--- config.mk ---
export PLATFORM = asap7
export DESIGN_NAME = t_counter_mod_flat
export DESIGN_NICKNAME = d
export VERILOG_FILES = /design/src/rtl/t_counter_mod_if.sv /design/src/rtl/t_counter_mod.sv /design/src/flat_wrapper.sv
export SDC_FILE = /design/constraint.sdc
export NUM_CORES = 1
export LEC_CHECK = 0
export ABC_AREA = 1
export BUFFER_PORTS_ARGS = -buffer_cell BUFx4_ASAP7_75t_R
export CORE_AREA = 2.5 2.5 6.6 6.8
export CORNER = BC
export CTS_CLUSTER_DIAMETER = 15
export DETAILED_ROUTE_END_ITERATION = 6
export DIE_AREA = 0 0 9.1 9.3
export PLACE_DENSITY = 0.79
export SYNTH_ARGS = -nofsm -noshare
export SYNTH_HDL_FRONTEND = slang
export SYNTH_SLANG_ARGS = --single-unit
--- constraint.sdc ---
# times in ps, capacitances in fF
create_clock -name clk -period 170 [get_ports clk]
set_input_delay 8.5 -clock clk [delete_from_list [all_inputs] [get_ports clk]]
set_output_delay 8.5 -clock clk [all_outputs]
set_load 5 [all_outputs]
--- src/rtl/t_counter_mod_if.sv ---
// t_counter_mod_if: control/data bundle for the up/down modulo T-counter.
interface t_counter_mod_if #(parameter int WIDTH = 4);
  logic en;
  logic up_dn;
  logic load;
  logic [WIDTH-1:0] d;
  logic [WIDTH-1:0] Q;
  logic [WIDTH-1:0] t_vec;
  logic tc;
  logic wrap;
  modport master(output en, up_dn, load, d, input Q, t_vec, tc, wrap);
  modport slave(input en, up_dn, load, d, output Q, t_vec, tc, wrap);
endinterface

--- src/rtl/t_counter_mod.sv ---
// t_counter_mod: up/down modulo counter stored in toggle cells, clocked on the falling edge.
module t_counter_mod #(
  parameter int WIDTH = 4,
  parameter int MOD = 16
) (
  input logic clk,
  input logic rst,
  t_counter_mod_if.slave bus
);
  localparam logic [WIDTH-1:0] TOP = WIDTH'(MOD - 1);
  logic [WIDTH-1:0] q_q, q_d, q_next, ld_val, step, t_vec;
  logic wrap_q, wrap_d, tc, at_top, at_zero;
  always_comb begin
    at_top = q_q == TOP;
    at_zero = q_q == '0;
    ld_val = ({1'b0, bus.d} < (WIDTH+1)'(MOD)) ? bus.d : TOP;
    step = bus.up_dn ? (at_top ? '0 : q_q + WIDTH'(1)) : (at_zero ? TOP : q_q - WIDTH'(1));
    q_next = rst ? '0 : bus.load ? ld_val : bus.en ? step : q_q;
    t_vec = q_next ^ q_q;
    tc = bus.en & ~bus.load & ~rst & (bus.up_dn ? at_top : at_zero);
    q_d = q_q ^ t_vec;
    wrap_d = tc;
  end
  // Each bit is a T cell: it only ever flips by its toggle input.
  always_ff @(negedge clk) begin
    if (rst) begin
      q_q <= '0;
      wrap_q <= 1'b0;
    end else begin
      q_q <= q_d;
      wrap_q <= wrap_d;
    end
  end
  assign bus.Q = q_q;
  assign bus.t_vec = t_vec;
  assign bus.tc = tc;
  assign bus.wrap = wrap_q;
endmodule

--- src/flat_wrapper.sv ---
// flat-port wrapper written by rule: the top's interface ports become plain ports
module t_counter_mod_flat 
#(
  parameter int WIDTH = 4,
  parameter int MOD = 16
)
  (clk, rst, bus_en, bus_up_dn, bus_load, bus_d, bus_Q, bus_t_vec, bus_tc, bus_wrap);
  t_counter_mod_if #(.WIDTH(WIDTH)) bus_i ();
  input logic clk;
  input logic rst;
  input wire logic [$bits(bus_i.en)-1:0] bus_en;
  input wire logic [$bits(bus_i.up_dn)-1:0] bus_up_dn;
  input wire logic [$bits(bus_i.load)-1:0] bus_load;
  input wire logic [$bits(bus_i.d)-1:0] bus_d;
  output wire logic [$bits(bus_i.Q)-1:0] bus_Q;
  output wire logic [$bits(bus_i.t_vec)-1:0] bus_t_vec;
  output wire logic [$bits(bus_i.tc)-1:0] bus_tc;
  output wire logic [$bits(bus_i.wrap)-1:0] bus_wrap;
  assign bus_i.en = bus_en;
  assign bus_i.up_dn = bus_up_dn;
  assign bus_i.load = bus_load;
  assign bus_i.d = bus_d;
  assign bus_Q = bus_i.Q;
  assign bus_t_vec = bus_i.t_vec;
  assign bus_tc = bus_i.tc;
  assign bus_wrap = bus_i.wrap;
  t_counter_mod #(.WIDTH(WIDTH), .MOD(MOD)) u_core (.clk(clk), .rst(rst), .bus(bus_i));
endmodule
======== After elaboration in Yosys (flattened, before gate mapping) ========
Cells that the tools add are included.
W data, S select, Z words.
word-level totals
  register bits ........................... 5
  latch bits .............................. 0
  bits in writable memories ............... 0
  ROM bits ................................ 0
  input bits .............................. 9
  output and inout bits ................... 10
  logic and storage cells ................. 20
  memories ................................ 0
operators by class
  $add $sub $neg .......................... 2
  multiply operators ...................... 0
  divide/modulo/power cells ............... 0
  magnitude comparators ................... 0
  equality and inequality tests ........... 1
  shift operators ......................... 0
  muxes and demuxes ....................... 7
  bitwise gates (word level) .............. 7
  reductions and logical operators ........ 1
operator list
  kind                   count
  $mux W4                6
  $xor A4 B4 Y4          2
  $add A4 B1 Y4 const B  1
  $eq A4 B4 Y1 const B   1
  $logic_not A4 Y1       1
  $sub A4 B1 Y4 const B  1
  $and A1 B1 Y1          3
  $not A1 Y1             2
  $mux W1                1

======== Depth between registers and ports, before layout ========
Gate-level depths: netlist of the first run.
  word-level depth ........................ 8
  gate-level depth with buffers ........... 8
  mapped depth without buffers ............ 8

==> results of run 1 <==
-- worst max-delay path: cells and delay by family, from the launching register on --
family	cells	cell delay [ps]
compound gates	1	19
buf+inv	2	35
simple gates	1	12
xor+xnor	3	54
flops	1	40
-- power groups by stage --
stage | clock (mW) | sequential (mW) | combinational (mW)
after global placement | 0 | 0.0517 | 0.124
after detailed placement | 0 | 0.0517 | 0.125
final | 0.0514 | 0.0503 | 0.153
after CTS | 0.0517 | 0.0503 | 0.146
after floorplan | 0 | 0.0518 | 0.0748
after global routing | 0.0538 | 0.0504 | 0.158
-- repair_timing --
item,in CTS,in global routing
resized for setup,32,8
gates cloned,0,0
setup endpoints to repair,13,12
setup buffers,6,4
pin swaps,10,12
-- layer usage --
metal	up-vias	wire length, um
M7	-	0
M6	0	0
M2	363	73
M5	0	12
M4	13	24
M3	30	114
M1	287	-
-- placed cells by master, fill, tap and decap left out --
cell type  instances
OAI21x1            8
NAND2x2            5
BUFx12f            1
BUFx2              4
BUFx3             19
AND5x2             1
INVx4              1
BUFx4              7
OA21x2             2
INVx6              1
NAND3x1            2
NAND2x1            4
INVx3              1
AND5x1             1
NOR2x1             2
AOI21x1            4
BUFx6f            19
XOR2x2             2
INVx2              5
AOI211x1           2
NOR3x1             1
AO21x2             2
XNOR2x2            1
NOR2x2             1
XOR2x1             3
INVx8              1
INVx1              4
DFFLQNx1           5
-- layout make-up --
cell class,instances,area share [%]
multi-input cells,41,37.9
repair buffers,46,37.6
flip-flops and latches,5,10.1
inverters,13,6.19
well taps,30,6.09
clock buffers,4,2.03
-- worst min-delay path by stage --
stage,cells past startpoint,end,from
after CTS,5,bus_t_vec[1],bus_d[1]
after floorplan,3,bus_t_vec[3],bus_load
after global placement,2,u_core.bus.wrap,u_core.bus.Q[3]
after global routing,5,bus_t_vec[1],bus_d[1]
after detailed placement,2,u_core.bus.wrap,u_core.bus.Q[3]
final,5,bus_t_vec[1],bus_d[1]
-- registers in the layout, summed over array words and instances (netlist names) --
name,count
u_core.bus.Q,4
u_core.bus.wrap,1
-- kinds of logic after synthesis --
logic type / Yosys count / synth area share (%)
xor gates and xnor gates: 6 / 13.5
DFF: 5 / 19.5
buffers and inverters: 15 / 12.9
and+or+nand+nor: 17 / 25.2
AOI/OAI and AO/OA: 18 / 28.9
==> qor.yml, run 1 <==
netlist_area_um2: 7.47
synth_fp_nets: 70
grt-busiest-layer: "M3"
drtIter0Drc: 3
cp_max_fo: 6
endpoint_kind: "output port"
portBuffers: 18
dieArea_um2: 84.6
ys_seq_elements: 5
p_sw_mw: 0.0951
use_m4_pct: 1.64
initial_core_util_pct: 45.5
setup_tns_ps: -736
slowest_stage: "DFFLQNx1"
synth_warnings: 1
drv_slew: 0
tritoncts: "done"
r2r_start: "u_core.bus.Q[0]"
synth.most_common_cell: "OAI21x1"
hold_viol: 0
p_per_area_mw_per_mm2: 17700
syn-mean-instance-area_um2: 0.122
rows: 15
place_ws_ps: -83.4
die_h_um: 9.30
grtUsagem2_pct: 5.06
worst_slew_pin_slew_ps: 36.1
fin_area_um2: 14.4
grt_pass1_vias: 715
violations: "setup timing"
crit_type: "reg2out"
layout-drive-gt1-share_pct: 67.0
core_area_um2: 16.4
crit_path_start_kind: "flop"
wl_um: 224
drc: 0
wl_per_cell_um: 1.61
critPathLaunch: "u_core.bus.Q[0]"
postSynthCellCount: 61
async_flop_share_pct: 0
worst_slack_ps: -114
vias_per_cell: 4.99
pwr-share-seq_pct: 19.7
synth_top_area_share_pct: 19.5
synth_top_cells_by_area: "DFFLQNx1, OAI21x1, NAND2x1"
cts_root_buf: "BUFx2"
reg2regPathDepth: 7
place_hpwl_um: 164
antenna_left: 0
dp.cells: 127
r2r_slack_ps: 15
p_total_mw: 0.255
clkPwrFrac_pct: 20.2
synth.cells.most_frequent: "OAI21x1, INVx1, NAND2x1"
cpPeakStageDelay_ps: 40
cts_sinks: 5
netlist-cell-type-count: 20
cts_hold_buf: 0
p_int_mw: 0.159
grt_pass1_wl_um: 323
leakagePower_nw: 9.96
clk_pin_slew_ps: 9
outcome: "finished with violations"
die_x_um: 9.10
post-synth-top-area-cell: "DFFLQNx1"
crit_top_cell: "XOR2x1"
final-seq-area_um2: 1.46
cp.required_ps: 162
fin_skew_ps: 1.15
hold_path.class: "in2out"
stdcell_count: 139
numCtsBuffers: 3
slew_headroom_pct: 88.7
num-fill-cells: 67
synthFlopType: "DFFLQNx1"
ir_drop_mv: 5.19
dr_total_vias: 693
crit_end: "bus_t_vec[1]"
overflow: 0
maxCapViolations: 0
drt_pass1_iterations: 4
place.gp.congestion: 0.471
multiInputGateArea_um2: 5.45
crit_chain: "BUFx6f -> XOR2x1 -> NAND2x1 -> XOR2x1 -> AO21x2 -> XOR2x1 -> BUFx6f"
synthToLayoutAreaGrowth_pct: 92.6
use_m3_pct: 6.51
clk_latency_ps: 28
grt_max_degree: 7
hold_ws_ps: 77.8
htreeDepth: 1
pwr-share-comb_pct: 60.0
yosysSeqAreaShare_pct: 19.5
r2r_end: "u_core.bus.Q[1]"
rsz0062_at_grt: "true"
place_area_um2: 12.3
nets: 119
arrival_ps: 276
setup_viol: 12
final_util_pct: 87.6
netSwitchingFraction_pct: 37.4
n_antenna_cell: 0
grt_usage_pct: 3.11
io_pins: 19
cts_buffer_depth: 2
Power figures use the tool's default switching activity.
==> run 2, diff against run 1 <==
--- a/config.mk
+++ b/config.mk
@@ -9,6 +9,7 @@
 export BUFFER_PORTS_ARGS = -buffer_cell BUFx4_ASAP7_75t_R
 export CORE_AREA = 2.5 2.5 6.6 6.8
 export CORNER = BC
+export CTS_BUF_LIST = BUFx8_ASAP7_75t_R
 export CTS_CLUSTER_DIAMETER = 15
 export DETAILED_ROUTE_END_ITERATION = 6
 export DIE_AREA = 0 0 9.1 9.3
==> qor.yml, run 2 (same netlist as run 1, synthesis figures left out) <==
outcome: "finished with violations"
violations: "setup timing"
rows: 15
largest_reg_flops: 4
grt_max_degree: 7
place_hpwl_um: 164
antenna_left: 0
numCtsBuffers: 3
synthToLayoutAreaGrowth_pct: 95.3
drc: 0
drt_pass1_iterations: 2
setup_viol: 10
slew_headroom_pct: 88.9
cts_sinks: 5
n_antenna_cell: 0
clk_latency_ps: 33
place.gp.congestion: 0.471
setup_tns_ps: -788
crit_path_start_kind: "flop"
grt_pass1_vias: 703
fin_area_um2: 14.6
dr_total_vias: 679
grt_pass1_wl_um: 335
worst_slew_pin_slew_ps: 35.5
mostFrequentLayoutCells: "BUFx6f, BUFx3, OAI21x1"
cts_hold_buf: 0
wl_um: 231
leakagePower_nw: 10.0
portBuffers: 18
dieArea_um2: 84.6
initial_core_util_pct: 45.5
die_h_um: 9.30
tritoncts: "done"
highest_layer: "M5"
clk_pin_slew_ps: 7
hold_viol: 0
vias_per_cell: 4.96
cts_buffer_depth: 2
core_area_um2: 16.4
grt_usage_pct: 3.24
wl_per_cell_um: 1.69
hold_path.class: "in2out"
die_x_um: 9.10
maxCapViolations: 0
cp_max_fo: 6
rsz0062_at_grt: "true"
ir_drop_mv: 6.90
overflow: 0
htreeDepth: 1
m4_length_um: 23
nets: 117
p_total_mw: 0.305
endpoint_kind: "output port"
worst_slack_ps: -119
arrival_ps: 281
cts_root_buf: "BUFx8"
p_per_area_mw_per_mm2: 20900
place_area_um2: 12.3
fin_skew_ps: 0.449
wl_m2_um: 80
cp.required_ps: 162
drv_slew: 0
r2r_slack_ps: 17
final_util_pct: 88.9
drtIter0Drc: 9
wl_m3_um: 114
crit_type: "reg2out"
io_pins: 19
layout-drive-gt1-share_pct: 64.5
==> run 2: cell count changes in the layout (fill, tap and decap cells not counted), sizes merged <==
| cell | before | now |
|---|---|---|
| BUF | 50 | 47 |
| CKINVDC | 0 | 1 |
==> run 2: final timing paths <==
kind | from | to | cells after the start
setup / recovery | u_core.bus.Q[0] | bus_t_vec[1] | 7
hold / removal | bus_d[1] | bus_t_vec[1] | 5
setup reg to reg | u_core.bus.Q[0] | u_core.bus.Q[2] | 8
hold reg to reg | u_core.bus.Q[3] | u_core.bus.Q[3] | 5
==> run 2: metal layers <==
metal | GRT usage (%) | up-vias
M5 | 1.77 | 0
M2 | 5.57 | 355
M7 | 0 | -
M4 | 1.69 | 11
M3 | 6.72 | 30
M6 | 0 | 0
M1 | - | 283
==> run 2: final cells by class <==
| type | instances | area (um^2) |
|---|---|---|
| Fill cell | 59 | 1.82 |
| Inverter | 13 | 1.05 |
| Multi-Input combinational cell | 41 | 5.45 |
| Timing Repair Buffer | 44 | 5.18 |
| Sequential cell | 5 | 1.46 |
| Tap cell | 30 | 0.875 |
| Clock inverter | 1 | 0.0437 |
| Clock buffer | 3 | 0.525 |
==> run 2: timing repair <==
item	CTS	global route
setup buffers	6	2
endpoints found under the setup margin	12	11
pin swaps	10	11
hold endpoints to repair	0	0
gates cloned	0	0
gates resized for setup	35	3
==> run 2: where the power goes <==
group / internal, mW / switching, mW
Combinational: 0.0788 / 0.0715
Sequential: 0.0480 / 0.00267
Clock: 0.0806 / 0.0229
==> run 2: per-stage QoR <==
stage / setup WS [ps] / cells / hold WS, ps
floorplan: -70.7 / 61 / 41.9
global placement: -81.5 / 127 / 80.8
detailed placement: -83.4 / 127 / 80.9
CTS: -116 / 137 / 76.8
global route: -124 / 137 / 79.5
finish: -119 / 137 / 77.6
==> run 2: critical path, cell delays in order (launching register included) <==
cell and delay [ps]:
DFFLQNx1 40, BUFx6f 21, XOR2x1 20, NAND2x1 12
XOR2x1 17, AO21x2 19, XOR2x1 17, BUFx6f 15
==> run 3, diff against run 2 <==
--- a/config.mk
+++ b/config.mk
@@ -5,7 +5,7 @@
 export SDC_FILE = /design/constraint.sdc
 export NUM_CORES = 1
 export LEC_CHECK = 0
-export ABC_AREA = 1
+export ABC_AREA = 0
 export BUFFER_PORTS_ARGS = -buffer_cell BUFx4_ASAP7_75t_R
 export CORE_AREA = 2.5 2.5 6.6 6.8
 export CORNER = BC
==> qor.yml, run 3 <==
yosysSeqAreaShare_pct: 19.8
setup_tns_ps: -682
reg2regPathDepth: 6
postSynthCellCount: 63
die_x_um: 9.10
cp.required_ps: 162
clk_latency_ps: 33
cts_sinks: 5
hold_viol: 0
io_pins: 19
crit_type: "reg2out"
synth_warnings: 1
grt_max_degree: 6
setup_viol: 10
antenna_left: 0
r2r_start: "u_core.bus.Q[0]"
drt_pass1_iterations: 3
critPathBufInv: 2
htreeDepth: 1
portBuffers: 18
grt_pass1_vias: 789
num-fill-cells: 81
post-synth-top-area-cell: "DFFLQNx1"
synth_top_area_share_pct: 19.8
synth.cells.most_frequent: "OA21x2, INVx1, AND3x1, DFFLQNx1, OR3x1"
rows: 15
ys_seq_elements: 5
fin_skew_ps: 0.535
hold_path.class: "in2out"
stdcell_count: 139
initial_core_util_pct: 44.9
syn-mean-instance-area_um2: 0.117
drv_slew: 0
overflow: 0
arrival_ps: 266
numCtsBuffers: 3
hold_ws_ps: 73.5
tritoncts: "done"
largest_reg_flops: 4
fin_area_um2: 13.5
mostFrequentLayoutCells: "BUFx3, BUFx6f, OA21x2, BUFx4"
crit_family: "flip-flops"
worst_slew_pin_slew_ps: 33.7
place_area_um2: 11.8
wl_per_cell_um: 1.63
outcome: "finished with violations"
drc: 0
mostFrequentLayoutCell: "BUFx3"
grt_pass1_wl_um: 357
dieArea_um2: 84.6
holdPathEnd: "bus_t_vec[0]"
r2r_end: "u_core.bus.Q[3]"
synthFlopType: "DFFLQNx1"
drtIter0Drc: 9
cpPeakStageDelay_ps: 55
netlist-cell-type-count: 27
holdPathStages: 4
layout-drive-gt1-share_pct: 73.4
wl_um: 226
slowest_stage: "DFFLQNx2"
async_flop_share_pct: 0
endpoint_kind: "output port"
crit_chain: "INVx5 -> AND4x2 -> OA21x2 -> AO221x2 -> BUFx6f"
leakagePower_nw: 9.75
rsz0062_at_grt: "true"
slew_headroom_pct: 89.5
place.gp.congestion: 0.482
cts_buffer_depth: 2
synth.most_common_cell: "OA21x2"
final_util_pct: 82.0
die_h_um: 9.30
cp_max_fo: 5
crit_path_start_kind: "flop"
r2r_slack_ps: 16
dp.cells: 130
p_per_area_mw_per_mm2: 20200
hp-start: "bus_d[0]"
nets: 119
maxCapViolations: 0
netlist_area_um2: 7.36
vias_per_cell: 5.53
grt_usage_pct: 3.35
cts_root_buf: "BUFx8"
synth_fp_nets: 72
dr_total_vias: 768
n_antenna_cell: 0
clk_pin_slew_ps: 7
synth_top_cells_by_area: "DFFLQNx1, OA21x2, XOR2x2"
place_hpwl_um: 169
ir_drop_mv: 7.03
worst_slack_ps: -105
violations: "setup timing"
core_area_um2: 16.4
synthToLayoutAreaGrowth_pct: 82.8
-- run 3: cell count changes after synthesis, sizes merged, moves of 3 or more --
cell,change
OR3,+5
AND4,+4
OAI21,-7
INV,-3
OA21,+5
AND3,+7
OA22,+3
NAND2,-7
-- run 3: worst reg2reg max path: cells and delay by family, from the launching register on --
kind                   cells  stage delay [ps]
DFF                        1               55
buffers and inverters      3               35
and+or+nand+nor            3               55
-- run 3: cell type report --
cell class	instances	area (um^2)	area share, %
repair buffers	45	4.86	36.1
clock inverters	1	0.0437	0.325
multi-input cells	45	5.07	37.7
well taps	30	0.875	6.50
inverters	10	0.598	4.44
clock buffers	3	0.525	3.90
flip-flops and latches	5	1.49	11.1
-- run 3: report_power, final --
part           switching [mW]  internal [mW]
sequential            0.00524         0.0488
combinational          0.0482         0.0669
clock                  0.0225         0.0806
total                  0.0760          0.196
-- run 3: worst max-delay path by stage --
| stage | slack [ps] | from | end | cells after the start |
|---|---|---|---|---|
| 2_1_floorplan | -69 | u_core.bus.Q[0] | bus_t_vec[3] | 4 |
| 3_3_place_gp | -71 | u_core.bus.Q[0] | bus_t_vec[3] | 5 |
| 3_5_place_dp | -73 | u_core.bus.Q[0] | bus_t_vec[3] | 5 |
| 4_1_cts | -102 | u_core.bus.Q[0] | bus_t_vec[3] | 5 |
| 5_1_grt | -108 | u_core.bus.Q[0] | bus_t_vec[3] | 5 |
| 6_report | -105 | u_core.bus.Q[0] | bus_t_vec[3] | 5 |
-- run 3: logic make-up (layout without fill, tap and decap cells) --
| logic type | count (synthesis) | after routing | share of synthesized area (%) |
|---|---|---|---|
| AND/OR/NAND/NOR | 23 | 23 | 32.1 |
| AO/OA/AOI/OAI | 19 | 19 | 30.1 |
| buffers and inverters | 13 | 59 | 11.5 |
| flip-flops | 5 | 5 | 19.8 |
| XOR/XNOR | 3 | 3 | 6.53 |
-- run 3: layer usage --
metal  wire, um  track usage (%)  vias to the layer above
M1            -                -                      318
M2           78             6.00                      404
M3          109             6.69                       35
M4           28             1.89                        9
M5            9             1.77                        2
M6            0                0                        0
M7            0                0                        -
-- run 3: stage by stage --
stage	total power [mW]	worst slack, ps
finish	0.272	-105
global route	0.279	-108
CTS	0.269	-102
detailed placement	0.154	-73.0
global placement	0.154	-71.4
floorplan	0.114	-69.0
-- run 3: timing repair --
item,in CTS,in global routing
cloned,0,0
pin swaps,3,1
gates resized for setup,25,4
setup endpoints to repair,10,12
hold buffers,0,0
setup buffers,5,2
